==> src/rtl/instr_fetch.sv <==
// Instruction fetch stage: owns the PC, issues one outstanding imem request at a
// time, and holds the returned instruction for decode until it is consumed.
module instr_fetch #(
  parameter int              XLEN      = 32,
  parameter logic [XLEN-1:0] RESET_PC  = 32'h0000_0000,
  parameter logic [XLEN-1:0] NOP_INSTR = 32'h0000_0013
) (
  input  logic            clk,
  input  logic            rst_n,
  output logic            imem_req,
  output logic [XLEN-1:0] imem_addr,
  input  logic            imem_ready,
  input  logic            imem_rvalid,
  input  logic [XLEN-1:0] imem_rdata,
  input  logic            stall,
  input  logic            redirect,
  input  logic [XLEN-1:0] redirect_pc,
  output logic            instr_valid,
  output logic [XLEN-1:0] instr_out,
  output logic [6:0]      opcode,
  output logic [XLEN-1:0] pc_out,
  output logic [XLEN-1:0] pc_plus4
);

  localparam logic [2:0] IDLE  = 3'd0;
  localparam logic [2:0] REQ   = 3'd1;
  localparam logic [2:0] WAIT  = 3'd2;
  localparam logic [2:0] DRAIN = 3'd3;
  localparam logic [2:0] HOLD  = 3'd4;

  logic [2:0]      state, state_nxt;
  logic [XLEN-1:0] pc, pc_nxt;
  logic [XLEN-1:0] ir, ir_nxt;
  logic [XLEN-1:0] pc_held, pc_held_nxt;
  logic            valid, valid_nxt;
  logic [XLEN-1:0] target;
  logic            handshake;

  assign target    = redirect_pc & ~XLEN'(3);
  assign handshake = (state == REQ) && imem_ready;

  always_comb begin
    state_nxt   = state;
    pc_nxt      = pc;
    ir_nxt      = ir;
    pc_held_nxt = pc_held;
    valid_nxt   = valid;
    case (state)
      IDLE: begin
        state_nxt = REQ;
      end
      REQ: begin
        if (redirect) begin
          pc_nxt = target;
        end
        if (handshake) begin
          // A redirect in the accept cycle makes this fetch stale; drain its response.
          state_nxt = redirect ? DRAIN : WAIT;
        end
      end
      WAIT: begin
        if (redirect) begin
          pc_nxt    = target;
          state_nxt = imem_rvalid ? REQ : DRAIN;
        end else if (imem_rvalid) begin
          ir_nxt      = imem_rdata;
          pc_held_nxt = pc;
          valid_nxt   = 1'b1;
          state_nxt   = HOLD;
        end
      end
      DRAIN: begin
        if (redirect) begin
          pc_nxt = target;
        end
        if (imem_rvalid) begin
          state_nxt = REQ;
        end
      end
      HOLD: begin
        if (redirect) begin
          pc_nxt    = target;
          valid_nxt = 1'b0;
          state_nxt = REQ;
        end else if (!stall) begin
          pc_nxt    = pc + XLEN'(4);
          valid_nxt = 1'b0;
          state_nxt = REQ;
        end
      end
      default: begin
        valid_nxt = 1'b0;
        state_nxt = REQ;
      end
    endcase
  end

  always_ff @(posedge clk or negedge rst_n) begin
    if (!rst_n) begin
      state   <= IDLE;
      pc      <= RESET_PC;
      ir      <= NOP_INSTR;
      pc_held <= RESET_PC;
      valid   <= 1'b0;
    end else begin
      state   <= state_nxt;
      pc      <= pc_nxt;
      ir      <= ir_nxt;
      pc_held <= pc_held_nxt;
      valid   <= valid_nxt;
    end
  end

  // Decode always sees a NOP when nothing valid is held.
  assign imem_req    = (state == REQ);
  assign imem_addr   = pc;
  assign instr_valid = valid;
  assign instr_out   = valid ? ir : NOP_INSTR;
  assign opcode      = instr_out[6:0];
  assign pc_out      = pc_held;
  assign pc_plus4    = pc_held + XLEN'(4);

endmodule

==> config.mk <==
export PLATFORM = ihp-sg13g2
export DESIGN_NAME = instr_fetch
export DESIGN_NICKNAME = d
export VERILOG_FILES = /design/src/rtl/instr_fetch.sv
export SDC_FILE = /design/constraint.sdc
export NUM_CORES = 1
export LEC_CHECK = 0
export ABC_AREA = 1
export BUFFER_PORTS_ARGS = -buffer_cell sg13g2_buf_2
export CORE_ASPECT_RATIO = 0.7
export CORE_MARGIN = 24
export CORE_UTILIZATION = 25
export DETAILED_ROUTE_END_ITERATION = 7
export GPL_ROUTABILITY_DRIVEN = 0
export GPL_TIMING_DRIVEN = 0
export PLACE_DENSITY = 0.53
export SYNTH_ARGS = -nofsm -noshare
export SYNTH_HDL_FRONTEND = slang
export SYNTH_SLANG_ARGS = --single-unit
==> constraint.sdc <==
create_clock -name clk -period 3.8 [get_ports clk]
set_input_delay 0.57 -clock clk [delete_from_list [all_inputs] [get_ports clk]]
set_output_delay 0.57 -clock clk [all_outputs]
set_load 0.005 [all_outputs]
==> results of run 1 <==
[layout by cell type (no fill, tap or decap), types with 3 or more instances in the layout]
cell / netlist / layout
nand2_1: 103 / 103
nand2_2: 7 / 7
nor2_2: 3 / 3
nor3_2: 5 / 5
nand4_1: 3 / 3
nor2b_1: 4 / 4
o21ai_1: 74 / 74
dfrbpq_1: 96 / 96
nor3_1: 6 / 6
mux2_1: 29 / 29
a21oi_1: 24 / 24
nand2b_1: 3 / 3
nor2b_2: 6 / 6
xnor2_1: 23 / 23
nand3_1: 13 / 13
inv_1: 82 / 82
buf_16: 0 / 16
buf_1: 41 / 81
buf_2: 1 / 199
xor2_1: 12 / 12
tielo: 1 / 6
a22oi_1: 12 / 12
nor2_1: 18 / 18
a21o_1: 13 / 13
[flip-flops by register name, summed over array words and instances (netlist names)]
register and flops:
imem_addr 30, instr_valid 1, ir 32, pc_out 30
state 3
[synthesized netlist by cell type, drive strengths merged]
cell type  number
a21o           13
a21oi          24
a22oi          12
and2            2
and3            1
buf            42
dfrbpq         96
inv            82
mux2           29
nand2         110
nand2b          3
nand3          13
nand3b          2
nand4           3
nor2           21
nor2b          10
nor3           11
nor4            1
o21ai          74
or2             2
tielo           1
xnor2          23
xor2           12
[cell type report]
type / count / area share [%]
sequential: 96 / 39.0
multi-input combinational: 366 / 30.8
timing repair buffer: 238 / 17.3
clock buffer: 17 / 6.22
inverter: 82 / 3.70
buffer: 42 / 2.54
tie: 6 / 0.361
[cells by family after synthesis]
group | count (synthesis)
AOI/OAI and AO/OA | 123
buffers and inverters | 124
DFF | 96
other | 1
and+or+nand+nor | 179
muxes | 29
xor gates and xnor gates | 35
[routing by layer]
layer	share of wire, %	up-vias	global-route usage (%)	routed length, um
Metal5	0.025	-	0	7
Metal4	0.79	2	0	224
Metal3	55	45	12.8	15500
Metal2	45	2123	12.9	12600
Metal1	-	2476	-	-
[through the flow]
stage | cells | hold WS (ps) | area (sq um) | total power [uW] | setup slack, ps
3_3_place_gp | 790 | 284 | 11000 | 3560 | 675
4_1_cts | 847 | 301 | 12100 | 4560 | 307
5_1_grt | 847 | 322 | 12100 | 4780 | 62.5
6_report | 847 | 297 | 12100 | 4510 | 466
2_1_floorplan | 592 | 268 | 9220 | 2800 | 1240
3_5_place_dp | 830 | 293 | 11300 | 3590 | 640
[worst max-delay path, stage by stage (launching register included)]
cell	delay [ps]
dfrbpq_1	240
nand3_1	180
nor2b_2	110
nand2_2	90
nor2b_2	90
nand2_2	70
nor2b_2	80
nand2_2	70
nor2b_2	80
nand2_2	70
nor2b_2	80
nand2_2	80
nor2_2	110
nand4_1	270
nor2_2	150
nand2_2	90
nor2b_2	110
nand2_2	100
nor2_2	110
nand3_1	100
xnor2_1	110
buf_2	80
[final timing paths]
check / from / endpoint / slack [ps]
max: pc_out[2]$_DFFE_PN0P_ / pc_plus4[31] / 470
min reg2reg: ir[0]$_DFFE_PN1P_ / ir[0]$_DFFE_PN1P_ / 300
min in group asynchronous: rst_n / pc_out[27]$_DFFE_PN0P_ / 790
max reg2reg: imem_addr[3]$_DFFE_PN0P_ / imem_addr[31]$_DFFE_PN0P_ / 1380
min: ir[0]$_DFFE_PN1P_ / ir[0]$_DFFE_PN1P_ / 300
max in group asynchronous: rst_n / imem_addr[17]$_DFFE_PN0P_ / 2180
[power by group through the flow]
stage	clock network (uW)	registers, uW	logic, uW
after global placement	0	2220	1330
after detailed placement	0	2230	1370
final	950	2210	1350
after floorplan	0	2170	629
after CTS	966	2220	1380
after global routing	1000	2260	1520
==> results.yml, run 1 <==
run_status:
  status: "finished, violations left"
  violations: "fanout limit"
floorplan:
  die_area_sq_um: 57700
  nWellTaps: 0
  initial_core_util_pct: 25.9
  die_width_um: 277
  rows: 41
  fp.coreArea_sq_um: 35500
  pin_count: 207
  die_y_um: 208
clock_tree:
  postCtsResizedCells: 0
  cts_setup_buffers: 0
  cts_buffers: 17
  htree_levels: 4
  cts_buffer_depth: 2
  cts_hold_buf: 0
  root_buffer: "buf_8"
  tritoncts: "built"
  insertion_delay_ps: 300
  clock-sinks: 96
  clk_pin_slew_ps: 30
power_and_ir_drop:
  clkPwrFrac_pct: 21.1
  switching_share_pct: 27.8
  power_density_nw_per_um2: 374
  switching_power_uw: 1260
  p_comb_share_pct: 29.9
  ir_drop_mv: 5.04
  p_leak_uw: 1.52
  seqPwrFrac_pct: 49.0
  intPower_uw: 3250
grt:
  antenna_found_initial: 0
  track_usage_pct: 6.45
  grt_max_degree: 17
  overflow: 0
  grt_pass1_vias: 5145
  grt_pass1_wl_um: 40600
synth:
  synthCells: 587
  yosysSeqAreaShare_pct: 51.2
  synth_comb_area_leader: "simple AND/OR/NAND/NOR gates"
  netlist_area_sq_um: 9180
  synth_xor_area_share_pct: 5.53
  synth_top_area_share_pct: 51.2
  ys_types: 28
  yosys-top-cells-area: "dfrbpq_1 51%, nand2_1 8.1%, o21ai_1 7.3%"
  yosys.area_share.simple_pct: 16.3
  synth_compound_area_share_pct: 12.9
  ys_ff_latch: 96
  avgSynthCellArea_sq_um: 15.6
  ys_warn_count: 1
  synthMuxAreaShare_pct: 5.73
  yosys.area.top_type: "dfrbpq_1"
detailed_routing:
  drt-pass1-iter-count: 4
  drc: 0
  vias: 4646
  drtIter0Drc: 145
  drt-wirelength-per-cell_um: 33.4
  wl_um: 28300
  postRouteAntennaNets: 0
  viasPerCell: 5.49
timing:
  skew_ps: 3.08
  period_needed_ps: 3330
  timing.fmax_mhz: 300
  drv_slew: 0
  hold_viol: 0
  rsz0062_at_grt: "false"
  tightest_slew_ps: 277
  finalCritPeriodShare_pct: 87.7
  drv_fanout: 1
  setup_tns_ps: 0
  setup_viol: 0
  relSlewSlack_pct: 88.9
layout:
  multi_input_area_sq_um: 3720
  num-fill-cells: 2367
  fin_util_pct: 34.0
  fin_nets: 919
  regArea_sq_um: 4700
  diodes: 0
  synthToLayoutAreaGrowth_pct: 31.3
  drive_gt1_share_pct: 28.0
setup_path:
  crit_path_start_kind: "flop"
  cp_max_fo: 6
  path_class: "reg2out"
  crit_path_end_kind: "output pin"
  cp.required_ps: 3230
  worst_ep_arrival_time_ps: 2760
  r2r_cells: 17
placed_design:
  hpwl_um: 23700
  io_buffers: 198
job:
  timing.max_cap.violations: 0
worst_hold_path:
  worstHoldPathCells: 2
  min_path_type: "reg2reg"
Note: power is estimated with default switching activity, not from simulation.
==> run 2, diff against run 1 <==
Settings changed: BUFFER_PORTS_ARGS -buffer_cell sg13g2_buf_2 to -buffer_cell sg13g2_buf_1.
==> run 2 against run 1 <==
  * The flow still finishes with violations (fanout limit)
  * Worst hold slack got worse by 4.6 ps
  * Highest routed layer is now Metal4
  * Register-to-register slack gained 50 ps
  * Via count rose by 0.39%
  * Critical endpoint unchanged
==> results.yml, run 2 (same netlist as run 1, synthesis figures left out) <==
clock_tree:
  htree_levels: 4
  cts_buffer_depth: 2
  cts_buffers: 17
  clk_pin_slew_ps: 30
  insertion_delay_ps: 300
  postCtsResizedCells: 0
  cts_hold_buf: 0
  root_buffer: "buf_8"
  clock-sinks: 96
  tritoncts: "built"
job:
  timing.max_cap.violations: 0
floorplan:
  die_y_um: 208
  nWellTaps: 0
  die_area_sq_um: 57700
  rows: 41
  pin_count: 207
  fp.coreArea_sq_um: 35500
  initial_core_util_pct: 25.9
  die_width_um: 277
power_and_ir_drop:
  p_leak_uw: 1.53
  p_comb_share_pct: 27.8
  intPower_uw: 3130
  switching_power_uw: 1240
  clkPwrFrac_pct: 21.7
  switching_share_pct: 28.4
  ir_drop_mv: 11.0
  power_density_nw_per_um2: 373
  power_uw: 4370
  seqPwrFrac_pct: 50.5
detailed_routing:
  route.metal4.wl_um: 234
  viasPerCell: 5.49
  postRouteAntennaNets: 0
  drtIter0Drc: 168
  wl_um: 28200
  drt-pass1-iter-count: 4
  vias: 4664
  wl_metal3_um: 15300
  drt-wirelength-per-cell_um: 33.2
  drc: 0
  wl_metal2_um: 12600
  top_layer_used: "Metal4"
setup_path:
  crit_path_start_kind: "flop"
  path_class: "reg2out"
  worst_ep_arrival_time_ps: 2640
  crit_path_end_kind: "output pin"
  cp.required_ps: 3230
  cp_max_fo: 6
timing:
  rsz0062_at_grt: "false"
  setup_tns_ps: 0
  setup_viol: 0
  drv_fanout: 1
  finalCritPeriodShare_pct: 84.6
  drv_slew: 0
  tightest_slew_ps: 266
  setup_slack_ps: 587
  hold_viol: 0
  period_needed_ps: 3210
  relSlewSlack_pct: 89.4
  timing.fmax_mhz: 311
  skew_ps: 4.64
layout:
  regMostFlops: "ir"
  final_cell_mix: "280 x buf_1, 103 x nand2_1, 96 x dfrbpq_1, 82 x inv_1, 74 x o21ai_1"
  largest_reg_flops: 32
  fin_util_pct: 33.0
  multi_input_area_sq_um: 3720
  regArea_sq_um: 4700
  drive_gt1_share_pct: 4.71
  final_cell_area_sq_um: 11700
  final_common_cell: "buf_1"
  num-fill-cells: 2394
  fin_nets: 921
  synthToLayoutAreaGrowth_pct: 27.6
  diodes: 0
worst_hold_path:
  min_path_type: "reg2reg"
grt:
  overflow: 0
  antenna_found_initial: 0
  track_usage_pct: 6.37
  grt_pass1_wl_um: 40000
  grt_pass1_vias: 5075
  grt_max_degree: 17
placed_design:
  post-place-ws_ps: 639
  placed_area_sq_um: 10900
  hpwl_um: 23500
  io_buffers: 198
run_status:
  violations: "fanout limit"
  status: "finished, violations left"
==> run 2: cell types whose count changed in the layout (fill, tap and decap cells not counted), sizes merged <==
cell  change
buf       +2
==> run 2: critical path, stage by stage (launching register included) <==
cell and delay, ps:
dfrbpq_1 230, nand3_1 180, nor2b_2 110, nand2_2 90, nor2b_2 90, nand2_2 70, nor2b_2 80, nand2_2 70
nor2b_2 80, nand2_2 80, nor2b_2 80, nand2_2 80, nor2_2 110, nand4_1 110, buf_4 110, nor2_2 80
nand2_2 80, nor2b_2 110, nand2_2 100, nor2_2 110, nand3_1 100, xnor2_1 110, buf_1 90
==> run 2: what timing repair did <==
action                     in CTS  in global routing
setup endpoints to repair       0                  1
setup buffers                   0                  2
hold endpoints to repair        0                  0
==> run 2: final timing paths <==
check,start,cells after the start,endpoint,slack (ps)
setup / recovery,pc_out[2]$_DFFE_PN0P_,22,pc_plus4[31],590
hold / removal,ir[1]$_DFFE_PN1P_,2,ir[1]$_DFFE_PN1P_,290
setup reg to reg,imem_addr[3]$_DFFE_PN0P_,16,imem_addr[30]$_DFFE_PN0P_,1430
hold reg to reg,ir[1]$_DFFE_PN1P_,2,ir[1]$_DFFE_PN1P_,290
max in group asynchronous,rst_n,5,imem_addr[17]$_DFFE_PN0P_,2310
min in group asynchronous,rst_n,3,imem_addr[31]$_DFFE_PN0P_,840
==> run 2: metrics by stage <==
stage / cells / hold WS, ps
6_report: 849 / 293
5_1_grt: 849 / 318
4_1_cts: 847 / 293
3_5_place_dp: 830 / 284
3_3_place_gp: 790 / 284
2_1_floorplan: 592 / 268
==> run 2: per-layer routing <==
layer,GRT usage (%),vias to the layer above
Metal2,13.1,2147
Metal1,-,2473
Metal4,0,0
Metal3,12.4,44
Metal5,0,-
==> run 2: power groups by stage <==
| stage | Sequential [uW] | Clock, uW | Combinational, uW |
|---|---|---|---|
| finish | 2210 | 951 | 1210 |
| global route | 2260 | 1010 | 1370 |
| CTS | 2210 | 970 | 1250 |
| detailed placement | 2220 | 0 | 1230 |
| global placement | 2220 | 0 | 1200 |
| floorplan | 2170 | 0 | 629 |
==> run 2: cell type report <==
type | count | share of cell area, %
buffer | 42 | 2.62
clock buffer | 17 | 6.40
inverter | 82 | 3.81
multi-input combinational | 366 | 31.7
sequential | 96 | 40.1
tie | 6 | 0.372
timing repair buffer | 240 | 14.9
